$ cat config.mk
export PLATFORM = asap7
export DESIGN_NAME = obstacle_scheduler_flat
export DESIGN_NICKNAME = d
export VERILOG_FILES = /design/src/rtl/obstacle_pkg.sv /design/src/rtl/obstacle_scheduler_if.sv /design/src/rtl/tick_sync.sv /design/src/rtl/obstacle_scheduler.sv /design/src/flat_wrapper.sv
export SDC_FILE = /design/constraint.sdc
export NUM_CORES = 1
export LEC_CHECK = 0
export BUFFER_PORTS_ARGS = -buffer_cell BUFx2_ASAP7_75t_R
export CAP_MARGIN = 20
export CORE_MARGIN = 2
export CORE_UTILIZATION = 40
export CORNER = TC
export DETAILED_ROUTE_END_ITERATION = 8
export GPL_ROUTABILITY_DRIVEN = 0
export GPL_TIMING_DRIVEN = 0
export PLACE_DENSITY = 0.64
export SLEW_MARGIN = 20
export SYNTH_ARGS = -nofsm -noshare
export SYNTH_HDL_FRONTEND = slang
export SYNTH_HIERARCHICAL = 1
export SYNTH_MINIMUM_KEEP_SIZE = 0
export SYNTH_SLANG_ARGS = --single-unit
$ cat constraint.sdc
# times in ps, capacitances in fF
create_clock -name clk -period 1160 [get_ports clk]
set_clock_uncertainty 5 [all_clocks]
set_input_delay 58 -clock clk [delete_from_list [all_inputs] [get_ports clk]]
set_output_delay 58 -clock clk [all_outputs]
set_load 0.5 [all_outputs]
$ cat src/rtl/obstacle_pkg.sv
// Shared types and constants for the obstacle scheduler and the level state machine.
// Spawn periods are indexed by phase kind; tick boundaries mark the level phase changes.
package obstacle_pkg;

    typedef enum logic [1:0] {
        StIdle,
        StRun,
        StWaitSlot,
        StIssue
    } sched_state_t;

    localparam logic [2:0] KIND_NONE = 3'd7;

    localparam int unsigned SPAWN_PERIOD [7] = '{40, 35, 30, 25, 20, 15, 10};

    localparam int unsigned TICK_BOUNDARY [7] = '{130, 260, 390, 520, 650, 780, 910};
    localparam int unsigned LEVEL_END_TICK = 1300;

    // Lowest set bit of the one-hot phase vector; KIND_NONE when no phase is active.
    function automatic logic [2:0] kind_of(input logic [6:0] shapes);
        logic [2:0] k;
        k = KIND_NONE;
        for (int i = 6; i >= 0; i--) begin
            if (shapes[i]) k = 3'(i);
        end
        return k;
    endfunction

    function automatic logic [2:0] lowest_zero(input logic [7:0] v);
        logic [2:0] s;
        s = 3'd0;
        for (int i = 7; i >= 0; i--) begin
            if (!v[i]) s = 3'(i);
        end
        return s;
    endfunction

    function automatic logic [3:0] popcount8(input logic [7:0] v);
        logic [3:0] c;
        c = 4'd0;
        for (int i = 0; i < 8; i++) begin
            c = c + {3'd0, v[i]};
        end
        return c;
    endfunction

endpackage

$ cat src/rtl/obstacle_scheduler_if.sv
// Spawn handshake between the scheduler (master) and the obstacle datapath (slave),
// plus the per-slot release pulses coming back from the datapath.
interface obstacle_scheduler_if #(
    parameter int unsigned NSLOT = 4
);
    logic             spawn_valid;
    logic             spawn_ready;
    logic [2:0]       spawn_kind;
    logic [2:0]       spawn_slot;
    logic [NSLOT-1:0] slot_free;

    modport master (
        output spawn_valid,
        output spawn_kind,
        output spawn_slot,
        input  spawn_ready,
        input  slot_free
    );

    modport slave (
        input  spawn_valid,
        input  spawn_kind,
        input  spawn_slot,
        output spawn_ready,
        output slot_free
    );
endinterface

$ cat src/rtl/tick_sync.sv
// Brings the asynchronous slow game clock into the clk domain and emits a
// single-cycle tick on each of its rising edges.
module tick_sync (
    input  logic clk,
    input  logic reset_n,
    input  logic async_in,
    output logic tick
);
    logic s1, s2, s3;

    always_ff @(posedge clk or negedge reset_n) begin
        if (!reset_n) begin
            s1 <= 1'b0;
            s2 <= 1'b0;
            s3 <= 1'b0;
        end else begin
            s1 <= async_in;
            s2 <= s1;
            s3 <= s2;
        end
    end

    assign tick = s2 & ~s3;
endmodule

$ cat src/rtl/obstacle_scheduler.sv
// Level clock and obstacle spawn scheduler: counts game ticks, raises one spawn per
// phase period, and allocates obstacle slots from a fixed pool.
module obstacle_scheduler
    import obstacle_pkg::*;
#(
    parameter int unsigned NSLOT = 4,
    parameter int unsigned TW    = 11,
    parameter int unsigned PW    = 8
) (
    input  logic                       clk,
    input  logic                       reset_n,
    input  logic                       slowClk,
    input  logic                       run,
    input  logic                       playerDied,
    input  logic [6:0]                 shapes,
    obstacle_scheduler_if.master       spawn_bus,
    output logic [TW-1:0]              game_time,
    output logic [3:0]                 active_count,
    output logic [7:0]                 drop_cnt
);
    logic tick;

    tick_sync u_tick_sync (
        .clk      (clk),
        .reset_n  (reset_n),
        .async_in (slowClk),
        .tick     (tick)
    );

    sched_state_t     state;
    logic [PW-1:0]    period_cnt;
    logic [NSLOT-1:0] busy;
    logic [2:0]       kind_q;
    logic             spawn_valid_q;
    logic [2:0]       spawn_kind_q;
    logic [2:0]       spawn_slot_q;

    logic [2:0]       kind;
    logic             kind_valid;
    logic             kind_change;
    logic [PW-1:0]    period_last;
    logic             period_hit;
    logic [PW-1:0]    period_cnt_next;
    logic [TW-1:0]    game_time_next;
    logic [NSLOT-1:0] busy_freed;
    logic [NSLOT-1:0] busy_next;
    logic             any_freed;
    logic [7:0]       busy_pad;
    logic [7:0]       busy_next_pad;
    logic             slot_avail;
    logic [2:0]       free_slot;
    logic             alloc;

    always_comb begin
        kind        = kind_of(shapes);
        kind_valid  = (kind != KIND_NONE);
        kind_change = (kind != kind_q);
        period_last = kind_valid ? PW'(SPAWN_PERIOD[kind] - 1) : '1;
        period_hit  = tick && kind_valid && !kind_change && (period_cnt == period_last);

        // A phase boundary restarts the period so the new rate applies from its start.
        if (kind_change) begin
            period_cnt_next = '0;
        end else if (tick && kind_valid) begin
            period_cnt_next = period_hit ? '0 : period_cnt + 1'b1;
        end else begin
            period_cnt_next = period_cnt;
        end

        game_time_next = (tick && game_time != '1) ? game_time + 1'b1 : game_time;

        busy_freed = busy & ~spawn_bus.slot_free;
        any_freed  = |(busy & spawn_bus.slot_free);

        // Unused upper slots read as busy so they are never granted.
        busy_pad               = '1;
        busy_pad[NSLOT-1:0]    = busy_freed;
        slot_avail             = ~&busy_pad;
        free_slot              = lowest_zero(busy_pad);

        alloc = (state == StIssue) && spawn_valid_q && spawn_bus.spawn_ready &&
                run && !playerDied;
        busy_next = busy_freed | (alloc ? (NSLOT'(1) << spawn_slot_q) : '0);

        busy_next_pad            = '0;
        busy_next_pad[NSLOT-1:0] = busy_next;
    end

    always_ff @(posedge clk or negedge reset_n) begin
        if (!reset_n) begin
            state         <= StIdle;
            game_time     <= '0;
            period_cnt    <= '0;
            busy          <= '0;
            active_count  <= '0;
            drop_cnt      <= '0;
            kind_q        <= KIND_NONE;
            spawn_valid_q <= 1'b0;
            spawn_kind_q  <= 3'd0;
            spawn_slot_q  <= 3'd0;
        end else begin
            kind_q       <= kind;
            busy         <= busy_next;
            active_count <= popcount8(busy_next_pad);

            if (playerDied) begin
                state         <= run ? StRun : StIdle;
                game_time     <= '0;
                period_cnt    <= '0;
                busy          <= '0;
                active_count  <= '0;
                spawn_valid_q <= 1'b0;
            end else if (state != StIdle && !run) begin
                // Leaving the level abandons any outstanding spawn without counting a drop.
                state         <= StIdle;
                spawn_valid_q <= 1'b0;
            end else begin
                unique case (state)
                    StIdle: begin
                        if (run) begin
                            state        <= StRun;
                            game_time    <= '0;
                            period_cnt   <= '0;
                            busy         <= '0;
                            active_count <= '0;
                        end
                    end
                    StRun: begin
                        game_time  <= game_time_next;
                        period_cnt <= period_cnt_next;
                        if (period_hit) begin
                            spawn_kind_q <= kind;
                            if (slot_avail) begin
                                state         <= StIssue;
                                spawn_valid_q <= 1'b1;
                                spawn_slot_q  <= free_slot;
                            end else begin
                                state <= StWaitSlot;
                            end
                        end
                    end
                    StWaitSlot: begin
                        game_time  <= game_time_next;
                        period_cnt <= period_cnt_next;
                        if (period_hit && drop_cnt != 8'hFF) drop_cnt <= drop_cnt + 8'd1;
                        if (any_freed) begin
                            state         <= StIssue;
                            spawn_valid_q <= 1'b1;
                            spawn_slot_q  <= free_slot;
                        end
                    end
                    StIssue: begin
                        game_time  <= game_time_next;
                        period_cnt <= period_cnt_next;
                        if (period_hit && drop_cnt != 8'hFF) drop_cnt <= drop_cnt + 8'd1;
                        if (spawn_valid_q && spawn_bus.spawn_ready) begin
                            state         <= StRun;
                            spawn_valid_q <= 1'b0;
                        end
                    end
                    default: state <= StIdle;
                endcase
            end
        end
    end

    assign spawn_bus.spawn_valid = spawn_valid_q;
    assign spawn_bus.spawn_kind  = spawn_kind_q;
    assign spawn_bus.spawn_slot  = spawn_slot_q;
endmodule

$ cat src/flat_wrapper.sv
// flat-port wrapper written by rule: the top's interface ports become plain ports
module obstacle_scheduler_flat import obstacle_pkg::*;
#(
    parameter int unsigned NSLOT = 4,
    parameter int unsigned TW    = 11,
    parameter int unsigned PW    = 8
)
  (clk, reset_n, slowClk, run, playerDied, shapes, game_time, active_count, drop_cnt, spawn_bus_spawn_valid, spawn_bus_spawn_kind, spawn_bus_spawn_slot, spawn_bus_spawn_ready, spawn_bus_slot_free);
  obstacle_scheduler_if #(.NSLOT(NSLOT)) spawn_bus_i ();
  input  logic clk;
  input  logic reset_n;
  input  logic slowClk;
  input  logic run;
  input  logic playerDied;
  input  logic [6:0] shapes;
  output logic [TW-1:0] game_time;
  output logic [3:0] active_count;
  output logic [7:0] drop_cnt;
  output wire logic [$bits(spawn_bus_i.spawn_valid)-1:0] spawn_bus_spawn_valid;
  output wire logic [$bits(spawn_bus_i.spawn_kind)-1:0] spawn_bus_spawn_kind;
  output wire logic [$bits(spawn_bus_i.spawn_slot)-1:0] spawn_bus_spawn_slot;
  input wire logic [$bits(spawn_bus_i.spawn_ready)-1:0] spawn_bus_spawn_ready;
  input wire logic [$bits(spawn_bus_i.slot_free)-1:0] spawn_bus_slot_free;
  assign spawn_bus_spawn_valid = spawn_bus_i.spawn_valid;
  assign spawn_bus_spawn_kind = spawn_bus_i.spawn_kind;
  assign spawn_bus_spawn_slot = spawn_bus_i.spawn_slot;
  assign spawn_bus_i.spawn_ready = spawn_bus_spawn_ready;
  assign spawn_bus_i.slot_free = spawn_bus_slot_free;
  obstacle_scheduler #(.NSLOT(NSLOT), .TW(TW), .PW(PW)) u_core (.clk(clk), .reset_n(reset_n), .slowClk(slowClk), .run(run), .playerDied(playerDied), .shapes(shapes), .spawn_bus(spawn_bus_i), .game_time(game_time), .active_count(active_count), .drop_cnt(drop_cnt));
endmodule
==> results_dict.tcl, run 1 <==
set metrics [dict create \
    ys_ff_latch 48 \
    cts_root_buf "BUFx2" \
    cts_resized 0 \
    n_antenna_cell 0 \
    max_slew_margin_pct 31.11 \
    fp.dieH_um 14.37 \
    power.density_nw_per_um2 1438 \
    core_sq_um 103.0 \
    place_inst 490 \
    grt_pass1_vias 2922 \
    crit_slowest_cell "DFFASRHQNx1" \
    grt_pass1_wl_um 1362 \
    path_clk_slew_ps 47 \
    ys_warn_count 34 \
    start_kind "flip-flop" \
    drv_slew 0 \
    vias 3112 \
    grt-ovfl-total 0 \
    hold_violations 0 \
    drcViolationCount 0 \
    numCtsBuffers 5 \
    end_kind "flip-flop" \
    dp_hpwl_um 639.7 \
    fillerInstances 579 \
    cts_buffer_depth 2 \
    grt_max_degree 49 \
    arrival_ps 453 \
    route.detailed.wl_per_inst_um 1.634 \
    setup_viol 0 \
    path_max_fanout 9 \
    finalNetCount 443 \
    post-route-period-util_pct 35.16 \
    postRouteAntennaNets 0 \
    rows 37 \
    cp.depth 8 \
    synth_top_area_cell "DFFASRHQNx1" \
    tightest_slew_ps 220.5 \
    netlist.area_leader.share_pct 42.28 \
    drt_iter0_markers 53 \
    most-common-layout-cells "INVx1 (64), BUFx2 (58), DFFASRHQNx1 (48), TIEHIx1 (48), AO21x1 (29)" \
    rsz0062_at_grt "no" \
    via_per_inst 6.224 \
    dieArea_sq_um 206.6 \
    initial_core_util_pct 41.77 \
    hold_depth 3 \
    stdcell_area_sq_um 51.32 \
    r2r_cells 8 \
    final_common_cell "INVx1" \
    p_leak_nw 38.21 \
    final_util_pct 49.81 \
    status "finished, final reports clean" \
    period_needed_ps 407.8 \
    yosysSeqAreaShare_pct 42.28 \
    critical_path.max_stage_delay_ps 80 \
    routed_wl_um 817 \
    synth.distinct_cells 41 \
    fp.dieW_um 14.37 \
    syn_to_final_growth_pct 19.24 \
    hp-class "input pin to flip-flop" \
    drive_gt1_share_pct 29.34 \
    hold_buffers 2 \
    synthTopCellsByArea "DFFASRHQNx1 (42%), INVx1 (6.5%), AO21x1 (5.9%), AND3x1 (4.1%), OR3x1 (3.9%)" \
    crit_top_cell "OR3x1" \
    critical_path_class "flip-flop to flip-flop" \
    postCtsSetupBuffers 0 \
    max-cap-violations 0 \
    final_cells 500 \
    syn_area_per_cell_sq_um 0.1324 \
    crit_family "simple AND/OR/NAND/NOR gates" \
    multiInputGateArea_sq_um 20.88 \
    grtUsageTotal_pct 4.867 \
    cts_sinks 48 \
    clk_latency_ps 59 \
    worstPathCellList "OR5x1 > OR3x1 > OR3x1 > OR3x1 > AO221x1 > NAND2x1 > AO21x1 > OA21x2" \
    crit_buf_inv 0 \
    seq_area_sq_um 18.20 \
    peakVddDrop_mv 0.5860 \
    tns_ps 0 \
    cts_tree "built" \
    drtPass1Iterations 4 \
    io_pins 47 \
    syn_inst 325 \
    port_buffers 44 \
    place_area_sq_um 50.46 \
    max_freq_mhz 2452 \
    required_ps 1205 \
    mappedNetlistArea_sq_um 43.04 \
    htree_levels 2 \
]
cell families after synthesis:
| kind of cell | Yosys count | share of synthesized area, % |
|---|---|---|
| fa+ha+maj | 1 | 0.4743 |
| other cells | 3 | 0.3049 |
| compound gates | 74 | 19.21 |
| simple gates | 111 | 24.29 |
| buf+inv | 76 | 8.909 |
| xor+xnor | 12 | 4.539 |
| flops | 48 | 42.28 |
cell usage after synthesis:
master	count
BUFx2	7
AO221x1	1
AOI21x1	8
XNOR2x1	2
XNOR2x2	5
AND2x4	1
OA211x2	3
AO21x1	29
INVx4	1
AND3x1	20
OR2x2	11
NOR2x1	11
FAx1	1
BUFx6f	2
AND3x2	1
OAI21x1	5
OR5x1	4
AND5x1	3
BUFx3	1
OR3x1	19
AND5x2	1
INVx1	64
OAI22x1	1
AOI211x1	2
AO32x1	6
TIELOx1	1
OA31x2	3
AO22x1	2
NAND3x1	1
AO22x2	3
INVx2	1
AO21x2	1
AND2x2	15
NAND2x1	11
OA21x2	9
OR4x1	4
TIEHIx1	2
AND4x1	9
XOR2x2	5
OA33x2	1
DFFASRHQNx1	48
power breakdown:
| part | total, mW | switching, mW | leakage [nW] | internal [mW] |
|---|---|---|---|---|
| sequential | 0.0332 | 0.00118 | 7.54 | 0.0320 |
| clock | 0.0251 | 0.0169 | 0.784 | 0.00826 |
| combinational | 0.0155 | 0.00910 | 29.9 | 0.00636 |
path summary, 6_finish.rpt:
| path | from | endpoint | slack (ps) |
|---|---|---|---|
| worst max register to register | u_core/game_time[0] | u_core/game_time[3] | 752 |
| min in group asynchronous | reset_n | u_core/period_cnt[2] | 34 |
| worst min register to register | u_core/u_tick_sync/s1 | u_core/u_tick_sync/s2 | 41 |
| worst max-delay path | u_core/game_time[0] | u_core/game_time[3] | 752 |
| worst min-delay path | slowClk | u_core/u_tick_sync/s1 | 19 |
| max in group asynchronous | reset_n | u_core/kind_q[1] | 1029 |
per-layer routing:
metal / track usage (%) / wire (um) / share of wire [%] / vias to the layer above
M7: 0 / 0 / 0 / -
M5: 1.542 / 32 / 3.9 / 0
M2: 10.42 / 326 / 40 / 1692
M3: 10.17 / 411 / 50 / 146
M4: 1.470 / 47 / 5.8 / 37
M1: - / - / - / 1237
M6: 0 / 0 / 0 / 0
per-stage QoR:
step,setup WS (ps),power (mW),hold slack [ps]
after floorplan,782.3,0.04543,26.33
final,752.2,0.07379,18.68
after global routing,739.4,0.07692,13.00
after global placement,749.4,0.04964,42.04
after CTS,752.9,0.07435,15.73
after detailed placement,747.5,0.04974,42.95
tightest hold or removal path, stage by stage:
cell and delay [ps]:
BUFx2 15, BUFx2 17, BUFx2 17
cell type report:
class                      instances  share of cell area (%)
multi-input combinational        198                   40.68
buffer                            10                   1.733
timing repair buffer              46                   6.534
inverter                          66                   5.739
clock buffer                       6                   1.051
tap                               74                   4.205
tie                               50                   4.261
sequential                        48                   35.45
clock inverter                     2                  0.3409
registers in the layout (all words and copies together) (netlist names):
register,cells
u_core/kind_q,3
u_core/spawn_bus.spawn_slot,2
u_core/game_time,11
u_core/u_tick_sync/s1,1
u_core/u_tick_sync/s3,1
u_core/drop_cnt,8
u_core/busy,4
u_core/u_tick_sync/s2,1
u_core/state,2
u_core/active_count,3
u_core/spawn_bus.spawn_kind,3
u_core/period_cnt,8
u_core/spawn_bus.spawn_valid,1
(Power assumes the default switching activity.)
==> inputs of run 2 (changes only) <==
--- a/config.mk
+++ b/config.mk
@@ -13,7 +13,7 @@
 export DETAILED_ROUTE_END_ITERATION = 8
 export GPL_ROUTABILITY_DRIVEN = 0
 export GPL_TIMING_DRIVEN = 0
-export PLACE_DENSITY = 0.64
+export PLACE_DENSITY = 0.66
 export SLEW_MARGIN = 20
 export SYNTH_ARGS = -nofsm -noshare
 export SYNTH_HDL_FRONTEND = slang
==> constraint.sdc (replaced) <==
# times in ps, capacitances in fF
create_clock -name clk -period 352 [get_ports clk]
set_clock_uncertainty 5 [all_clocks]
set_input_delay 17.6 -clock clk [delete_from_list [all_inputs] [get_ports clk]]
set_output_delay 17.6 -clock clk [all_outputs]
set_load 0.5 [all_outputs]
==> run 2 against run 1 <==
Compared with the run above: the run now ends with negative setup slack unresolved; register-to-register slack got worse by 770 ps; final cell count grew 6.0%; sequential cell count is the same; largest cell class unchanged.
==> results_dict.tcl, run 2 (synthesized netlist as in run 1, its figures left out) <==
set metrics [dict create \
    status "complete, but fails checks" \
    violations "negative setup slack" \
    io_pins 47 \
    initial_core_util_pct 41.77 \
    fp.dieH_um 14.37 \
    cts_tree "built" \
    final_common_cell "BUFx2" \
    critical_path_class "flip-flop to flip-flop" \
    max_slew_margin_pct 31.52 \
    via_per_inst 6.155 \
    syn_to_final_growth_pct 27.41 \
    r2r_setup_slack_ps -17 \
    grt_pass1_wl_um 1390 \
    hp-class "input pin to flip-flop" \
    cts_root_buf "BUFx2" \
    dieArea_sq_um 206.6 \
    vias 3262 \
    arrival_ps 421 \
    fp.dieW_um 14.37 \
    start_kind "flip-flop" \
    required_ps 404 \
    cts_buffer_depth 2 \
    crit_start "u_core/game_time[2]" \
    rr_endpoint "u_core/game_time[8]" \
    reg_top3 "u_core/game_time (11), u_core/drop_cnt (8), u_core/period_cnt (8)" \
    whs_ps 1.467 \
    clk_latency_ps 59 \
    drtPass1Iterations 4 \
    most-common-layout-cells "BUFx2 (67), INVx1 (62), DFFASRHQNx1 (48), TIEHIx1 (48), AO21x1 (28)" \
    period_needed_ps 368.6 \
    grtUsageTotal_pct 4.988 \
    grt_pass1_vias 2976 \
    regMostFlops "u_core/game_time" \
    dp_hpwl_um 637 \
    rows 37 \
    core_sq_um 103.0 \
    htree_levels 2 \
    p_leak_nw 43.52 \
    routed_wl_um 857 \
    drive_gt1_share_pct 35.75 \
    r2r_cells 8 \
    power.density_nw_per_um2 4738 \
    hold_violations 0 \
    max_freq_mhz 2713 \
    cts_sinks 48 \
    drcViolationCount 0 \
    postRouteAntennaNets 0 \
    grt_max_degree 49 \
    grt-ovfl-total 0 \
    setup_viol 14 \
    peakVddDrop_mv 2.094 \
    n_antenna_cell 0 \
    dp_slack_ps -40.26 \
    max-cap-violations 0 \
    route.detailed.wl_per_inst_um 1.617 \
    worst_slack_ps -16.61 \
    drv_slew 0 \
    port_buffers 44 \
    post-route-period-util_pct 104.7 \
    tightest_slew_ps 219.1 \
    reg2reg_from "u_core/game_time[2]" \
    finalNetCount 473 \
    largest_reg_flops 11 \
    drt_iter0_markers 64 \
    crit_end "u_core/game_time[8]" \
    path_clk_slew_ps 47 \
    path_max_fanout 5 \
    numCtsBuffers 5 \
    rsz0062_at_grt "yes" \
    end_kind "flip-flop" \
]
run 2: worst min path at each step:
stage	start	endpoint	slack [ps]	depth (start not counted)
after floorplan	reset_n	u_core/kind_q[0]	-14	0
after global placement	slowClk	u_core/u_tick_sync/s1	18	1
after detailed placement	slowClk	u_core/u_tick_sync/s1	18	1
after CTS	playerDied	u_core/state[0]	0.04	4
after global routing	playerDied	u_core/state[0]	0.4	4
final	playerDied	u_core/state[0]	1	4
run 2: cell type report:
class	count	area, sq um
Fill cell	581	48.20
Tie cell	50	2.187
Timing Repair Buffer	79	6.109
Inverter	66	2.974
Buffer	5	0.4520
Clock inverter	1	0.1166
Clock buffer	7	0.7436
Sequential cell	48	18.20
Tap cell	74	2.158
Multi-Input combinational cell	200	21.90
run 2: power breakdown:
group / switching (mW) / internal (mW)
sequential: 0.00341 / 0.105
combinational: 0.0324 / 0.0258
clock: 0.0547 / 0.0380
total: 0.0906 / 0.169
run 2: layer usage:
layer	wire, um	share of wire (%)	vias up	global-route usage (%)
M3	441	51	138	10.19
M7	0	0	-	0
M6	0	0	0	0
M2	335	39	1786	10.86
M5	36	4.2	0	1.850
M4	42	4.9	38	1.357
M1	-	-	1300	-
run 2: timing repair:
item | in CTS | in global routing
gates resized for setup | 9 | 2
endpoints found under the hold margin | 43 | 1
setup buffers | 15 | 5
setup endpoints to repair | 18 | 23
hold buffers | 14 | 1
pin swaps | 15 | 27
cloned | 1 | 1
run 2: critical path: stages (launching register included):
cell         delay (ps)
DFFASRHQNx1          79
OR5x1                59
OR3x1                36
OR3x1                33
OR3x1                28
AO221x2              45
AND3x4               35
AND5x2               24
AO21x1               22
run 2: stage by stage:
stage	instance area, sq um	total power, mW	setup TNS (ps)	utilization, %	instances
after global placement	50.81	0.1640	-405.9	49.31	490
final	54.84	0.2598	-141.2	53.22	530
after detailed placement	50.81	0.1645	-446.9	49.31	490
after CTS	54.53	0.2604	-153.1	52.92	526
after floorplan	45.45	0.1502	-131.5	-	372
after global routing	54.84	0.2707	-344.4	53.22	530
==> inputs of run 3 (changes only) <==
--- a/config.mk
+++ b/config.mk
@@ -13,7 +13,7 @@
 export DETAILED_ROUTE_END_ITERATION = 8
 export GPL_ROUTABILITY_DRIVEN = 0
 export GPL_TIMING_DRIVEN = 0
-export PLACE_DENSITY = 0.66
+export PLACE_DENSITY = 0.64
 export SLEW_MARGIN = 20
 export SYNTH_ARGS = -nofsm -noshare
 export SYNTH_HDL_FRONTEND = slang
==> constraint.sdc (replaced) <==
# times in ps, capacitances in fF
create_clock -name clk -period 433 [get_ports clk]
set_clock_uncertainty 5 [all_clocks]
set_input_delay 21.65 -clock clk [delete_from_list [all_inputs] [get_ports clk]]
set_output_delay 21.65 -clock clk [all_outputs]
set_load 0.5 [all_outputs]
==> run 3 against run 2 <==
Compared with the run above: the run now ends clean; routed wire length down 4.2%; global-route usage fell by 0.11 points; combinational power decreased by 27%; cell area down 5.2%; sequential share of layout area increased by 1.8 points; final cell count shrank 4.0%; register-to-register slack better by 42 ps; die area unchanged; critical path depth unchanged; critical path type unchanged; largest power group unchanged.
==> results_dict.tcl, run 3 (synthesized netlist as in run 1, its figures left out) <==
set metrics [dict create \
    path_max_fanout 9 \
    n_antenna_cell 0 \
    initial_core_util_pct 41.77 \
    p_leak_nw 38.88 \
    htree_levels 2 \
    most-common-layout-cells "BUFx2 (67), INVx1 (64), DFFASRHQNx1 (48), TIEHIx1 (48), AO21x1 (29)" \
    peakVddDrop_mv 1.569 \
    drcViolationCount 0 \
    max_slew_margin_pct 31.18 \
    routed_wl_um 821 \
    hold_violations 0 \
    fillerInstances 577 \
    stdcell_area_sq_um 51.98 \
    postCtsSetupBuffers 0 \
    drive_gt1_share_pct 30.80 \
    dieArea_sq_um 206.6 \
    grt-ovfl-total 0 \
    drt_iter0_markers 46 \
    dp_hpwl_um 639.7 \
    core_sq_um 103.0 \
    drtPass1Iterations 4 \
    io_pins 47 \
    syn_to_final_growth_pct 20.77 \
    grt_pass1_wl_um 1371 \
    dp_slack_ps 31.56 \
    rsz0062_at_grt "no" \
    wl_m2_um 329 \
    cts_tree "built" \
    worst_slack_ps 25.22 \
    period_needed_ps 407.8 \
    postRouteAntennaNets 0 \
    final_cells 509 \
    cts_sinks 48 \
    rows 37 \
    tightest_slew_ps 220.2 \
    tns_ps 0 \
    p_total_uw 198.5 \
    max_freq_mhz 2452 \
    drv_slew 0 \
    grtUsageTotal_pct 4.877 \
    path_clk_slew_ps 47 \
    cts_buffer_depth 2 \
    reg_top3 "u_core/game_time (11), u_core/drop_cnt (8), u_core/period_cnt (8)" \
    largest_reg_flops 11 \
    cts_root_buf "BUFx2" \
    end_kind "flip-flop" \
    finalNetCount 452 \
    route.detailed.wl_per_inst_um 1.613 \
    grt_max_degree 49 \
    dr_wl_m3_um 409 \
    fp.dieW_um 14.37 \
    status "finished, final reports clean" \
    critical_path_class "flip-flop to flip-flop" \
    setup_viol 0 \
    start_kind "flip-flop" \
    hp-class "input pin to flip-flop" \
    regMostFlops "u_core/game_time" \
    required_ps 478 \
    vias 3180 \
    via_per_inst 6.248 \
    numCtsBuffers 5 \
    grt_pass1_vias 2957 \
    fp.dieH_um 14.37 \
    clk_latency_ps 59 \
    wl_m4_um 47 \
    power.density_nw_per_um2 3818 \
    max-cap-violations 0 \
    place_area_sq_um 50.46 \
    place_inst 490 \
    final_common_cell "BUFx2" \
    port_buffers 44 \
    post-route-period-util_pct 94.18 \
    arrival_ps 453 \
]
-- run 3: per-layer routing --
metal	share of wire, %	vias to the layer above	global-route usage [%]
M6	0	0	0
M1	-	1255	-
M2	40	1738	10.40
M5	4.1	0	1.619
M4	5.7	37	1.489
M7	0	-	0
M3	50	150	10.16
-- run 3: worst paths after layout --
check	startpoint	to	slack, ps	cells after the start
worst max-delay path	u_core/game_time[0]	u_core/game_time[3]	25	8
worst max register to register	u_core/game_time[0]	u_core/game_time[3]	25	8
worst min register to register	u_core/u_tick_sync/s1	u_core/u_tick_sync/s2	41	1
max in group asynchronous	reset_n	u_core/kind_q[1]	323	2
worst min-delay path	shapes[1]	u_core/kind_q[2]	5	4
min in group asynchronous	reset_n	u_core/period_cnt[2]	14	2
-- run 3: area by class of cell --
class	count	area (sq um)	area share [%]
multi-input combinational	198	20.88	40.17
sequential	48	18.20	35.01
timing repair buffer	55	4.010	7.714
inverter	66	2.945	5.666
tie	50	2.187	4.208
tap	74	2.158	4.151
buffer	10	0.8894	1.711
clock buffer	6	0.5395	1.038
clock inverter	2	0.1750	0.3366
-- run 3: power breakdown --
part           internal (mW)  switching [mW]  leakage, nW
combinational         0.0180          0.0247         30.6
sequential            0.0857         0.00315         7.54
clock                 0.0221          0.0448        0.784
-- run 3: repair_timing --
action / CTS / global route
endpoints found under the hold margin: 11 / 0
hold buffers: 11 / 0
resized for setup: 0 / 0
-- run 3: through the flow --
| stage | utilization, % | hold WS (ps) |
|---|---|---|
| floorplan | - | -10.02 |
| global placement | 48.97 | 22.05 |
| detailed placement | 48.97 | 22.17 |
| CTS | 50.45 | 2.142 |
| global route | 50.45 | 2.711 |
| finish | 50.45 | 5.244 |
-- run 3: critical path, cell delays in order, from the launching register on --
cell and delay, ps:
DFFASRHQNx1 80, OR5x1 64, OR3x1 44, OR3x1 44, OR3x1 32, AO221x1 37
NAND2x1 38, AO21x1 29, OA21x2 23
